--- config.mk ---
export PLATFORM = asap7
export DESIGN_NAME = trail_stack_flat
export DESIGN_NICKNAME = d
export VERILOG_FILES = /design/src/rtl/sat_pkg.sv /design/src/rtl/trail_stack_if.sv /design/src/rtl/trail_ram.sv /design/src/rtl/trail_stack.sv /design/src/flat_wrapper.sv
export VERILOG_INCLUDE_DIRS = /design/src /design/src/rtl
export SDC_FILE = /design/constraint.sdc
export NUM_CORES = 1
export LEC_CHECK = 0
export ABC_AREA = 1
export BUFFER_PORTS_ARGS = -buffer_cell BUFx2_ASAP7_75t_R
export CORE_ASPECT_RATIO = 1.2
export CORE_MARGIN = 3
export CORE_UTILIZATION = 55
export CORNER = TC
export DETAILED_ROUTE_END_ITERATION = 8
export GPL_TIMING_DRIVEN = 0
export HOLD_SLACK_MARGIN = 3.0
export PLACE_DENSITY = 0.75
export SYNTH_ARGS = -nofsm -noshare
export SYNTH_HDL_FRONTEND = slang
export SYNTH_SLANG_ARGS = --single-unit
--- constraint.sdc ---
# times in ps, capacitances in fF
create_clock -name clock -period 561 [get_ports clock]
set_clock_uncertainty 15 [all_clocks]
set_input_delay 0 -clock clock [delete_from_list [all_inputs] [get_ports clock]]
set_output_delay 0 -clock clock [all_outputs]
set_load 2 [all_outputs]
--- src/rtl/sysdefs.svh ---
// System-wide sizing macros shared by the SAT solver core.
// Guarded so every file may include it regardless of compile order.
`ifndef SYSDEFS_SVH
`define SYSDEFS_SVH

`define MAX_VARS      16
`define MAX_VARS_BITS 4

`endif

--- src/rtl/sat_pkg.sv ---
// Shared types for the SAT solver core: trail entry layout and trail FSM states.
`include "sysdefs.svh"

package sat_pkg;

    localparam int MAX_VARS    = `MAX_VARS;
    localparam int VAR_BITS    = `MAX_VARS_BITS;
    localparam int TRAIL_DBITS = `MAX_VARS_BITS + 1;

    // 'var' is a reserved word, so the variable index field is var_idx.
    typedef struct packed {
        logic [VAR_BITS-1:0] var_idx;
        logic                val;
        logic                decision;
    } trail_entry_t;

    typedef enum logic {
        IDLE = 1'b0,
        POP  = 1'b1
    } trail_state_e;

endpackage

--- src/rtl/trail_stack_if.sv ---
// Controller <-> trail_stack bundle: push channel, backtrack request/result,
// var_state write port, occupancy status and the FSM state for observation.
interface trail_stack_if #(
    parameter int DBITS = sat_pkg::TRAIL_DBITS
) ();

    localparam int VB = sat_pkg::VAR_BITS;

    // Push handshake: an entry transfers on a clock edge where push_valid and
    // push_ready are both high. push_ready never depends on push_valid.
    logic                 push_valid;
    logic [VB-1:0]        push_var;
    logic                 push_val;
    logic                 push_decision;
    logic                 push_ready;

    logic                 bt_start;
    logic                 bt_done;
    logic                 bt_found;
    logic [VB-1:0]        bt_var;
    logic                 bt_val;

    logic                 vs_write;
    logic [VB-1:0]        vs_var;
    logic                 vs_val;
    logic                 vs_unassign;

    logic [DBITS-1:0]     depth;
    logic [DBITS-1:0]     level;
    logic                 full;
    logic                 empty;
    sat_pkg::trail_state_e state;

    modport master (
        output push_valid, push_var, push_val, push_decision, bt_start,
        input  push_ready, bt_done, bt_found, bt_var, bt_val,
        input  vs_write, vs_var, vs_val, vs_unassign,
        input  depth, level, full, empty, state
    );

    modport slave (
        input  push_valid, push_var, push_val, push_decision, bt_start,
        output push_ready, bt_done, bt_found, bt_var, bt_val,
        output vs_write, vs_var, vs_val, vs_unassign,
        output depth, level, full, empty, state
    );

endinterface

--- src/rtl/trail_ram.sv ---
// Trail storage: synchronous write, asynchronous read of the top-of-stack entry.
module trail_ram
    import sat_pkg::*;
#(
    parameter int DEPTH = sat_pkg::MAX_VARS,
    parameter int AW    = (DEPTH > 1) ? $clog2(DEPTH) : 1
) (
    input  logic          clock,
    input  logic          i_we,
    input  logic [AW-1:0] i_waddr,
    input  trail_entry_t  i_wdata,
    input  logic [AW-1:0] i_raddr,
    output trail_entry_t  o_rdata
);

    trail_entry_t r_mem [DEPTH];

    always_ff @(posedge clock) begin
        if (i_we) begin
            r_mem[i_waddr] <= i_wdata;
        end
    end

    assign o_rdata = r_mem[i_raddr];

endmodule

--- src/rtl/trail_stack.sv ---
// Assignment trail and backtrack engine: LIFO record of assignments mirrored to
// var_state, unwound one entry per cycle on conflict until a decision pops.
module trail_stack
    import sat_pkg::*;
#(
    parameter int DEPTH = sat_pkg::MAX_VARS,
    parameter int DBITS = sat_pkg::TRAIL_DBITS
) (
    input  logic          clock,
    input  logic          reset,
    trail_stack_if.slave  bus
);

    localparam int AW = (DEPTH > 1) ? $clog2(DEPTH) : 1;

    trail_state_e         r_state;
    logic [DBITS-1:0]     r_depth;
    logic [DBITS-1:0]     r_level;
    logic                 r_vs_write;
    logic [VAR_BITS-1:0]  r_vs_var;
    logic                 r_vs_val;
    logic                 r_vs_unassign;
    logic                 r_bt_done;
    logic                 r_bt_found;
    logic [VAR_BITS-1:0]  r_bt_var;
    logic                 r_bt_val;

    logic                 w_full;
    logic                 w_empty;
    logic                 w_push_ready;
    logic                 w_push_accept;
    logic [AW-1:0]        w_wr_addr;
    logic [AW-1:0]        w_rd_addr;
    trail_entry_t         w_wr_entry;
    trail_entry_t         w_top_entry;

    assign w_full        = (r_depth == DBITS'(DEPTH));
    assign w_empty       = (r_depth == '0);
    assign w_push_ready  = (r_state == IDLE) && !w_full && !bus.bt_start;
    assign w_push_accept = bus.push_valid && w_push_ready;

    // Writes land at the current depth; the top entry sits one below it.
    assign w_wr_addr = r_depth[AW-1:0];
    assign w_rd_addr = r_depth[AW-1:0] - AW'(1);

    assign w_wr_entry.var_idx  = bus.push_var;
    assign w_wr_entry.val      = bus.push_val;
    assign w_wr_entry.decision = bus.push_decision;

    trail_ram #(
        .DEPTH (DEPTH),
        .AW    (AW)
    ) u_trail_ram (
        .clock   (clock),
        .i_we    (w_push_accept),
        .i_waddr (w_wr_addr),
        .i_wdata (w_wr_entry),
        .i_raddr (w_rd_addr),
        .o_rdata (w_top_entry)
    );

    always_ff @(posedge clock) begin
        if (reset) begin
            r_state       <= IDLE;
            r_depth       <= '0;
            r_level       <= '0;
            r_vs_write    <= 1'b0;
            r_vs_var      <= '0;
            r_vs_val      <= 1'b0;
            r_vs_unassign <= 1'b0;
            r_bt_done     <= 1'b0;
            r_bt_found    <= 1'b0;
            r_bt_var      <= '0;
            r_bt_val      <= 1'b0;
        end else begin
            r_vs_write <= 1'b0;
            r_bt_done  <= 1'b0;
            case (r_state)
                IDLE: begin
                    // A backtrack request wins over a push offered in the same cycle.
                    if (bus.bt_start) begin
                        r_state <= POP;
                    end else if (w_push_accept) begin
                        r_depth       <= r_depth + DBITS'(1);
                        r_level       <= r_level + DBITS'(bus.push_decision);
                        r_vs_write    <= 1'b1;
                        r_vs_var      <= bus.push_var;
                        r_vs_val      <= bus.push_val;
                        r_vs_unassign <= 1'b0;
                    end
                end
                POP: begin
                    if (!w_empty) begin
                        r_depth       <= r_depth - DBITS'(1);
                        r_vs_write    <= 1'b1;
                        r_vs_var      <= w_top_entry.var_idx;
                        r_vs_val      <= 1'b0;
                        r_vs_unassign <= 1'b1;
                        if (w_top_entry.decision) begin
                            r_level    <= r_level - DBITS'(1);
                            r_bt_var   <= w_top_entry.var_idx;
                            r_bt_val   <= w_top_entry.val;
                            r_bt_found <= 1'b1;
                            r_bt_done  <= 1'b1;
                            r_state    <= IDLE;
                        end
                    end else begin
                        r_bt_found <= 1'b0;
                        r_bt_done  <= 1'b1;
                        r_state    <= IDLE;
                    end
                end
                default: r_state <= IDLE;
            endcase
        end
    end

    assign bus.push_ready  = w_push_ready;
    assign bus.bt_done     = r_bt_done;
    assign bus.bt_found    = r_bt_found;
    assign bus.bt_var      = r_bt_var;
    assign bus.bt_val      = r_bt_val;
    assign bus.vs_write    = r_vs_write;
    assign bus.vs_var      = r_vs_var;
    assign bus.vs_val      = r_vs_val;
    assign bus.vs_unassign = r_vs_unassign;
    assign bus.depth       = r_depth;
    assign bus.level       = r_level;
    assign bus.full        = w_full;
    assign bus.empty       = w_empty;
    assign bus.state       = r_state;

    a_level_le_depth: assert property (@(posedge clock) disable iff (reset)
        r_level <= r_depth);
    a_depth_bounded: assert property (@(posedge clock) disable iff (reset)
        r_depth <= DBITS'(DEPTH));

endmodule
--- src/flat_wrapper.sv ---
// flat-port wrapper written by rule: the top's interface ports become plain ports
module trail_stack_flat import sat_pkg::*;
#(
    parameter int DEPTH = sat_pkg::MAX_VARS,
    parameter int DBITS = sat_pkg::TRAIL_DBITS
)
  (clock, reset, bus_push_valid, bus_push_var, bus_push_val, bus_push_decision, bus_bt_start, bus_push_ready, bus_bt_done, bus_bt_found, bus_bt_var, bus_bt_val, bus_vs_write, bus_vs_var, bus_vs_val, bus_vs_unassign, bus_depth, bus_level, bus_full, bus_empty, bus_state);
  trail_stack_if #(.DBITS(DBITS)) bus_i ();
  input  logic clock;
  input  logic reset;
  input wire logic [$bits(bus_i.push_valid)-1:0] bus_push_valid;
  input wire logic [$bits(bus_i.push_var)-1:0] bus_push_var;
  input wire logic [$bits(bus_i.push_val)-1:0] bus_push_val;
  input wire logic [$bits(bus_i.push_decision)-1:0] bus_push_decision;
  input wire logic [$bits(bus_i.bt_start)-1:0] bus_bt_start;
  output wire logic [$bits(bus_i.push_ready)-1:0] bus_push_ready;
  output wire logic [$bits(bus_i.bt_done)-1:0] bus_bt_done;
  output wire logic [$bits(bus_i.bt_found)-1:0] bus_bt_found;
  output wire logic [$bits(bus_i.bt_var)-1:0] bus_bt_var;
  output wire logic [$bits(bus_i.bt_val)-1:0] bus_bt_val;
  output wire logic [$bits(bus_i.vs_write)-1:0] bus_vs_write;
  output wire logic [$bits(bus_i.vs_var)-1:0] bus_vs_var;
  output wire logic [$bits(bus_i.vs_val)-1:0] bus_vs_val;
  output wire logic [$bits(bus_i.vs_unassign)-1:0] bus_vs_unassign;
  output wire logic [$bits(bus_i.depth)-1:0] bus_depth;
  output wire logic [$bits(bus_i.level)-1:0] bus_level;
  output wire logic [$bits(bus_i.full)-1:0] bus_full;
  output wire logic [$bits(bus_i.empty)-1:0] bus_empty;
  output wire logic [$bits(bus_i.state)-1:0] bus_state;
  assign bus_i.push_valid = bus_push_valid;
  assign bus_i.push_var = bus_push_var;
  assign bus_i.push_val = bus_push_val;
  assign bus_i.push_decision = bus_push_decision;
  assign bus_i.bt_start = bus_bt_start;
  assign bus_push_ready = bus_i.push_ready;
  assign bus_bt_done = bus_i.bt_done;
  assign bus_bt_found = bus_i.bt_found;
  assign bus_bt_var = bus_i.bt_var;
  assign bus_bt_val = bus_i.bt_val;
  assign bus_vs_write = bus_i.vs_write;
  assign bus_vs_var = bus_i.vs_var;
  assign bus_vs_val = bus_i.vs_val;
  assign bus_vs_unassign = bus_i.vs_unassign;
  assign bus_depth = bus_i.depth;
  assign bus_level = bus_i.level;
  assign bus_full = bus_i.full;
  assign bus_empty = bus_i.empty;
  assign bus_state = bus_i.state;
  trail_stack #(.DEPTH(DEPTH), .DBITS(DBITS)) u_core (.clock(clock), .reset(reset), .bus(bus_i));
endmodule
==> flow_summary.yaml, run 1 <==
yosys:
  syn_area_um2: 95.5
  netlist_instances: 733
  yosys_warnings: 1
  ys_seq_area_frac: 0.369
  avgSynthCellArea_um2: 0.130
  synth_seq_cells: 121
  synth_nets: 745
  synthDistinctLibCells: 34
hold_path:
  min_to: "u_core.u_trail_ram.r_mem[1][2]"
  hold_depth: 7
  hold_class: "primary input to flip-flop"
  min_from: "bus_push_var[0]"
critical_path:
  ff2ff_path_depth: 14
  arrival_ps: 460
  worstPathRequired_ps: 616
  startpoint_type: "flip-flop"
  reg2reg_slack_ps: 157
  cp_max_fo: 10
  reg2reg_to: "u_core.u_trail_ram.r_mem[7][1]"
  worst-setup-path-type: "flip-flop to flip-flop"
  end_kind: "flip-flop"
  worstReg2RegStart: "u_core.bus.depth[0]"
grt:
  grt_overflow: 0
  grt_pass1_wl_um: 3140
  grtUsageTotal: 0.0675
  grt_pass1_vias: 6034
  grt_max_degree: 17
sta:
  relSlewSlack: 0.727
  hold_viol: 0
  worst_pin_slew_ps: 87.3
  post-route-min-period_ps: 404
  post-route-period-util: 0.721
  rsz0062_at_grt: "no"
  setup_violations: 0
  slew_violations: 0
  timing.fmax_mhz: 2470
  finalSetupTns_ps: 0
place:
  place_inst: 868
  gp_congestion: 0.583
  place_hpwl_um: 1540
  io_buffers: 31
drt:
  wl_um: 2020
  wl_per_cell_um: 2.13
  dr.first_iter.drc_count: 84
  first_pass_iters: 3
  drc_errors: 0
  ant_nets: 0
  via_count: 6441
  via_per_inst: 6.77
clocking:
  clock_latency_ps: 84
  clock-root-buffer: "BUFx4"
  cts_tree: "built"
  numCtsBuffers: 17
  cts_resized: 0
  path_clk_slew_ps: 14
  htreeDepth: 4
  clockBufferDepth: 2
  cts.sinks: 121
  cts_setup_buffers: 0
cells_and_area:
  final_core_util: 0.656
  final_nets: 847
  stdcell_count: 951
  diodes: 0
  drive_above_1_share: 0.280
  area_growth_pct: 15.6
floorplanning:
  die_w_um: 18.0
  fp.dieArea_um2: 368
  ios: 38
  initial_utilization: 0.568
  die_y_um: 20.4
  core-area_um2: 168
  rows: 52
job:
  maxCapViolations: 0
power_and_ir_drop:
  power_leakage_nw: 101
  p_total_w: 0.00133
  peakVddDrop_mv: 4.24
  power_density_nw_per_um2: 12000
status:
  status: "finished clean"
layer usage:
metal / global-route usage / up-vias / wire, um
M7: 0 / - / 0
M6: 0 / 0 / 0
M5: 0.0155 / 0 / 43
M4: 0.0189 / 38 / 161
M3: 0.154 / 268 / 1100
M2: 0.135 / 3584 / 720
M1: - / 2551 / -
critical path, cell delays in order, from the launching register on:
cell and delay, ps:
DFFHQNx1 65, BUFx6f 33, AND2x4 27, NAND2x2 20
NOR2x2 18, NOR3x2 18, NAND2x2 13, BUFx2 28
INVx4 14, AND3x1 36, BUFx3 37, NAND2x1 13
BUFx2 22, OAI21x1 7, BUFx2 20
area by class of cell:
type                       count  area, um^2
tap                          104        3.03
buffer                        49        5.29
multi-input combinational    435        49.2
clock buffer                  29        5.63
timing repair buffer          83        6.05
inverter                     128        5.73
clock inverter                 2       0.146
sequential                   121        35.3
fill                         885        57.9
cell usage after synthesis:
| cell | count | area [um^2] |
|---|---|---|
| OR3x1 | 9 | 0.787 |
| BUFx3 | 9 | 0.787 |
| OA21x2 | 12 | 1.22 |
| NOR3x2 | 1 | 0.292 |
| AOI211x1 | 1 | 0.175 |
| NOR2x1 | 30 | 2.62 |
| NAND3x1 | 11 | 1.76 |
| AO21x1 | 21 | 1.84 |
| AND3x1 | 5 | 0.437 |
| OAI22x1 | 2 | 0.292 |
| BUFx12f | 3 | 0.787 |
| OR2x2 | 1 | 0.0875 |
| NAND2x2 | 27 | 3.94 |
| NOR2x2 | 1 | 0.146 |
| XOR2x2 | 6 | 0.962 |
| FAx1 | 2 | 0.408 |
| INVx2 | 3 | 0.175 |
| AO22x1 | 20 | 2.62 |
| BUFx2 | 23 | 1.68 |
| XNOR2x2 | 3 | 0.481 |
| AOI22x1 | 17 | 2.48 |
| AND2x4 | 2 | 0.292 |
| NOR3x1 | 2 | 0.321 |
| OA211x2 | 1 | 0.117 |
| INVx4 | 2 | 0.175 |
| AOI21x1 | 39 | 4.55 |
| OAI21x1 | 120 | 14.0 |
| INVx1 | 123 | 5.38 |
| DFFHQNx1 | 121 | 35.3 |
| NAND2x1 | 87 | 7.61 |
| BUFx6f | 14 | 2.04 |
| OR3x2 | 4 | 0.408 |
| AND2x2 | 4 | 0.350 |
| OA22x2 | 7 | 1.02 |
registers in the layout (all words and copies together), names as in the netlist:
signal,cells
u_core.bus.bt_done,1
u_core.bus.bt_found,1
u_core.bus.bt_val,1
u_core.bus.bt_var,4
u_core.bus.depth,5
u_core.bus.level,5
u_core.bus.state,1
u_core.bus.vs_unassign,1
u_core.bus.vs_val,1
u_core.bus.vs_var,4
u_core.bus.vs_write,1
u_core.u_trail_ram.r_mem,96
stage by stage:
stage / area [um^2] / hold WS, ps / setup slack (ps)
2_1_floorplan: 95.5 / -7.49 / 215
3_3_place_gp: 101 / 19.4 / 178
3_5_place_dp: 101 / 20.1 / 175
4_1_cts: 110 / 4.99 / 160
5_1_grt: 110 / 5.84 / 147
6_report: 110 / 8.35 / 157
cells in the final DEF (no fill, tap or decap), types with 5 or more instances in the layout:
master / instances
AND3x1: 5
OR3x1: 9
BUFx2: 109
NAND2x2: 27
DFFHQNx1: 121
AO22x1: 20
OA21x2: 12
OA22x2: 7
INVx1: 123
XOR2x2: 6
NAND2x1: 87
AO21x1: 21
AOI22x1: 17
NOR2x1: 30
BUFx10: 20
OAI21x1: 120
BUFx3: 9
AOI21x1: 39
NAND3x1: 11
BUFx6f: 14
power breakdown:
part	internal (W)	switching, W	total, W
combinational	0.000224	0.000361	0.000585
sequential	0.000398	0.0000370	0.000435
clock	0.000206	0.000104	0.000309
kinds of logic (layout without fill, tap and decap cells):
family | Yosys count | after routing | share of synthesized area
AO/OA/AOI/OAI | 240 | 240 | 0.296
XOR/XNOR | 9 | 9 | 0.0151
adder cells (fa/ha/maj) | 2 | 2 | 0.00427
buffers and inverters | 177 | 291 | 0.115
flip-flops | 121 | 121 | 0.369
AND/OR/NAND/NOR | 184 | 184 | 0.199
worst max path at each step:
stage / start / end / slack (ps) / cells past startpoint
after floorplan: u_core.bus.depth[0] / u_core.bus.level[1] / 215 / 11
after global placement: u_core.bus.depth[1] / u_core.bus.vs_var[2] / 178 / 9
after detailed placement: u_core.bus.depth[1] / u_core.bus.vs_var[2] / 175 / 9
after CTS: u_core.bus.depth[0] / u_core.u_trail_ram.r_mem[7][1] / 160 / 14
after global routing: u_core.bus.depth[0] / u_core.u_trail_ram.r_mem[7][1] / 147 / 14
final: u_core.bus.depth[0] / u_core.u_trail_ram.r_mem[7][1] / 157 / 14
timing repair:
action	4_1_cts	5_1_grt
endpoints found under the setup margin	0	0
hold buffers	52	0
hold endpoints to repair	118	0
(Power assumes the default switching activity.)
==> run 2, diff against run 1 <==
- clock period: 561 -> 410 ps (I/O delays scaled with it)
==> run 2 against run 1 <==
  * Worst setup slack got worse by 140 ps
  * Power increased by 37%
  * Worst hold slack got worse by 1.1 ps
  * Clock-buffer cell count unchanged
  * Die area unchanged
==> flow_summary.yaml, run 2 (synthesis results as in run 1) <==
status:
  status: "finished clean"
sta:
  relSlewSlack: 0.722
  finalSetupTns_ps: 0
  post-route-period-util: 0.971
  post-route-min-period_ps: 398
  worst_pin_slew_ps: 89.0
  worst_hold_slack_ps: 7.24
  rsz0062_at_grt: "no"
  timing.fmax_mhz: 2510
  setup_violations: 0
  hold_viol: 0
  slew_violations: 0
clocking:
  numCtsBuffers: 17
  clock-root-buffer: "BUFx4"
  cts_tree: "built"
  clock_latency_ps: 85
  cts.sinks: 121
  path_clk_slew_ps: 14
  clockBufferDepth: 2
  htreeDepth: 4
critical_path:
  path_depth: 9
  worstReg2RegStart: "u_core.bus.depth[1]"
  crit_buf_inv: 5
  critPathCapture: "u_core.u_trail_ram.r_mem[7][1]"
  path_common_cell: "BUFx2"
  crit_path_cell_trace: "BUFx3 > NOR2x1 > BUFx2 > AND3x1 > BUFx4f > NAND2x1 > BUFx2 > OAI21x1 > BUFx2"
  arrival_ps: 454
  crit_path_start: "u_core.bus.depth[1]"
  worst-setup-path-type: "flip-flop to flip-flop"
  path_delay_family: "buffers and inverters"
  reg2reg_to: "u_core.u_trail_ram.r_mem[7][1]"
  cp_max_fo: 10
  slowest_stage: "DFFHQNx1"
  reg2reg_slack_ps: 12
  startpoint_type: "flip-flop"
  worstPathRequired_ps: 466
  max_stage_delay_ps: 75
  ff2ff_path_depth: 9
  end_kind: "flip-flop"
drt:
  wl_m2_um: 715
  drc_errors: 0
  ant_nets: 0
  via_per_inst: 6.68
  first_pass_iters: 4
  wl_um: 2020
  dr_wl_m4_um: 162
  wl_per_cell_um: 2.12
  dr.first_iter.drc_count: 89
  dr_wl_m3_um: 1090
  via_count: 6364
floorplanning:
  core-area_um2: 168
  initial_utilization: 0.568
  ios: 38
  die_w_um: 18.0
  die_y_um: 20.4
  rows: 52
  fp.dieArea_um2: 368
cells_and_area:
  drive_above_1_share: 0.281
  final_area_um2: 111
  nFillCells: 886
  final_nets: 848
  area_growth_pct: 15.7
  largest_register_ffs: 96
  layout_commonest_cell: "INVx1"
  final_cell_mix: "INVx1 (123), DFFHQNx1 (121), OAI21x1 (120)"
  top_register: "u_core.u_trail_ram.r_mem"
  diodes: 0
power_and_ir_drop:
  p_total_w: 0.00182
  peakVddDrop_mv: 5.80
  power_density_nw_per_um2: 16500
  power_leakage_nw: 101
grt:
  grt_overflow: 0
  grtUsageTotal: 0.0675
  grt_pass1_vias: 6034
  grt_max_degree: 17
  grt_pass1_wl_um: 3140
place:
  gp_congestion: 0.583
  place_hpwl_um: 1540
  io_buffers: 31
  place_area_um2: 101
hold_path:
  hold_class: "primary input to flip-flop"
job:
  maxCapViolations: 0
## run 2: changes by cell type in the layout (fill, tap and decap cells not counted), sizes merged
| cell | delta |
|---|---|
| BUF | +1 |
## run 2: final cells by class
type / instances / area [um^2] / share of cell area
Buffer: 49 / 5.32 / 0.0482
Clock buffer: 29 / 5.63 / 0.0509
Clock inverter: 2 / 0.146 / 0.00132
Inverter: 128 / 5.73 / 0.0519
Multi-Input combinational cell: 435 / 49.2 / 0.445
Sequential cell: 121 / 35.3 / 0.319
Tap cell: 104 / 3.03 / 0.0274
Timing Repair Buffer: 84 / 6.14 / 0.0555
## run 2: what timing repair did
action / 4_1_cts / 5_1_grt
setup buffers: 0 / 1
resized for setup: 0 / 1
hold buffers: 52 / 0
endpoints found under the hold margin: 118 / 0
endpoints found under the setup margin: 0 / 1
## run 2: per-layer routing
metal	vias to the layer above	part of all wire	track usage
M7	-	0.0015	0
M6	2	0	0
M5	2	0.020	0.0155
M4	36	0.080	0.0189
M3	248	0.54	0.154
M2	3523	0.35	0.135
M1	2553	-	-
## run 2: worst min path at each step
stage,from,endpoint,slack (ps),cells after the start
global placement,reset,u_core.bus.depth[1],19,2
global route,bus_push_var[3],u_core.u_trail_ram.r_mem[7][5],6,7
finish,bus_push_var[0],u_core.u_trail_ram.r_mem[1][2],7,7
detailed placement,reset,u_core.bus.depth[1],20,2
floorplan,bus_push_val,u_core.u_trail_ram.r_mem[15][1],-7,2
CTS,bus_push_var[2],u_core.u_trail_ram.r_mem[0][4],5,6
## run 2: report_power, final
part           internal (W)  switching (W)  total (W)
sequential         0.000545      0.0000500   0.000595
combinational      0.000307       0.000494   0.000801
clock              0.000281       0.000142   0.000423
total               0.00113       0.000686    0.00182
## run 2: worst min-delay path, stage by stage
cell	delay, ps
BUFx2	15
BUFx2	17
BUFx2	17
BUFx2	18
BUFx2	28
NOR2x1	15
AOI21x1	9
## run 2: metrics by stage
step / utilization / setup slack (ps) / instances
2_1_floorplan: - / 63.8 / 733
3_3_place_gp: 0.599 / 26.5 / 868
3_5_place_dp: 0.599 / 23.7 / 868
4_1_cts: 0.656 / 9.24 / 951
5_1_grt: 0.657 / 6.23 / 952
6_report: 0.657 / 11.9 / 952
==> run 3, diff against run 2 <==
- MAX_ROUTING_LAYER: default -> M5
==> run 3 against run 2 <==
  * Combinational power is essentially flat
  * Wire length grew 0.60%
  * Sequential power is essentially flat
  * Non-clock buffer count is the same
  * Largest cell class unchanged
  * Highest routed layer is now M5
==> flow_summary.yaml, run 3 (synthesis results as in run 1) <==
drt:
  dr.first_iter.drc_count: 103
  wl_per_cell_um: 2.13
  ant_nets: 0
  first_pass_iters: 4
  via_per_inst: 6.69
  drc_errors: 0
  via_count: 6368
  wl_um: 2030
cells_and_area:
  top_register: "u_core.u_trail_ram.r_mem"
  final_cell_mix: "INVx1 (123), DFFHQNx1 (121), OAI21x1 (120)"
  final_area_um2: 111
  largest_register_ffs: 96
  stdcell_count: 952
  diodes: 0
  final_core_util: 0.657
  layout_commonest_cell: "INVx1"
  area_growth_pct: 15.7
  drive_above_1_share: 0.281
  final_nets: 848
sta:
  post-route-min-period_ps: 398
  worst_pin_slew_ps: 87.5
  post-route-period-util: 0.971
  slew_violations: 0
  hold_viol: 0
  finalSetupTns_ps: 0
  rsz0062_at_grt: "no"
  relSlewSlack: 0.727
  timing.fmax_mhz: 2510
  setup_violations: 0
floorplanning:
  core-area_um2: 168
  die_y_um: 20.4
  die_w_um: 18.0
  ios: 38
  initial_utilization: 0.568
  fp.dieArea_um2: 368
  rows: 52
critical_path:
  path_common_cell: "BUFx2"
  max_stage_delay_ps: 75
  crit_buf_inv: 5
  worst-setup-path-type: "flip-flop to flip-flop"
  startpoint_type: "flip-flop"
  end_kind: "flip-flop"
  crit_path_cell_trace: "BUFx3 > NOR2x1 > BUFx2 > AND3x1 > BUFx4f > NAND2x1 > BUFx2 > OAI21x1 > BUFx2"
  path_delay_family: "buffers and inverters"
  arrival_ps: 454
  cp_max_fo: 10
  worstPathRequired_ps: 466
  slowest_stage: "DFFHQNx1"
grt:
  grt_pass1_vias: 6033
  grt_overflow: 0
  grt_pass1_wl_um: 3140
  grtUsageTotal: 0.0878
  grt_max_degree: 17
place:
  place_hpwl_um: 1540
  place_area_um2: 101
  gp_congestion: 0.640
  place_inst: 868
  io_buffers: 31
clocking:
  cts_tree: "built"
  path_clk_slew_ps: 14
  htreeDepth: 4
  numCtsBuffers: 17
  clockBufferDepth: 2
  clock_latency_ps: 84
  cts.sinks: 121
  clock-root-buffer: "BUFx4"
status:
  status: "finished clean"
power_and_ir_drop:
  power_density_nw_per_um2: 16500
  power_leakage_nw: 101
  peakVddDrop_mv: 5.80
job:
  maxCapViolations: 0
hold_path:
  hold_class: "primary input to flip-flop"
[run 3: cell counts in the layout (fill, tap and decap cells not counted)]
Identical to the previous run, type by type.
[run 3: power by group]
group          leakage [nW]  switching, W  total [W]  internal, W
clock network          8.46      0.000143   0.000424     0.000281
registers              27.1     0.0000501   0.000595     0.000545
logic                  65.8      0.000494   0.000801     0.000307
[run 3: what timing repair did]
| item | in CTS | in global routing |
|---|---|---|
| hold endpoints to repair | 118 | 0 |
| setup buffers | 0 | 1 |
| resized for setup | 0 | 1 |
| endpoints found under the setup margin | 0 | 1 |
| hold buffers | 52 | 0 |
[run 3: final timing paths]
path	start	endpoint	slack [ps]	cells after the start
max	u_core.bus.depth[1]	u_core.u_trail_ram.r_mem[7][1]	12	9
min	bus_push_var[0]	u_core.u_trail_ram.r_mem[1][2]	8	7
max reg2reg	u_core.bus.depth[1]	u_core.u_trail_ram.r_mem[7][1]	12	9
min reg2reg	u_core.u_trail_ram.r_mem[15][2]	u_core.u_trail_ram.r_mem[15][2]	37	1
[run 3: layer usage]
metal	wire length (um)	up-vias	GRT usage	share of wire
M7	0	-	-	0
M6	0	0	-	0
M5	40	0	0.0147	0.020
M4	147	39	0.0185	0.073
M3	1100	266	0.155	0.54
M2	742	3510	0.135	0.37
M1	-	2553	-	-
[run 3: through the flow]
stage	worst slack (ps)	hold slack, ps	power [W]
2_1_floorplan	63.8	-7.49	0.00127
3_3_place_gp	26.5	19.4	0.00138
3_5_place_dp	23.6	20.1	0.00139
4_1_cts	9.08	4.96	0.00182
5_1_grt	5.68	6.16	0.00188
6_report	12.0	7.70	0.00182
[run 3: worst min-delay path: stages]
cell and delay (ps):
BUFx2 15, BUFx2 17, BUFx2 17, BUFx2 18, BUFx2 28, NOR2x1 15, AOI21x1 9
[run 3: layout make-up]
| cell class | instances | area (um^2) |
|---|---|---|
| fillers | 886 | 57.8 |
| multi-input cells | 435 | 49.2 |
| flip-flops and latches | 121 | 35.3 |
| repair buffers | 84 | 6.14 |
| inverters | 128 | 5.73 |
| clock buffers | 29 | 5.63 |
| plain buffers | 49 | 5.32 |
| well taps | 104 | 3.03 |
| clock inverters | 2 | 0.146 |
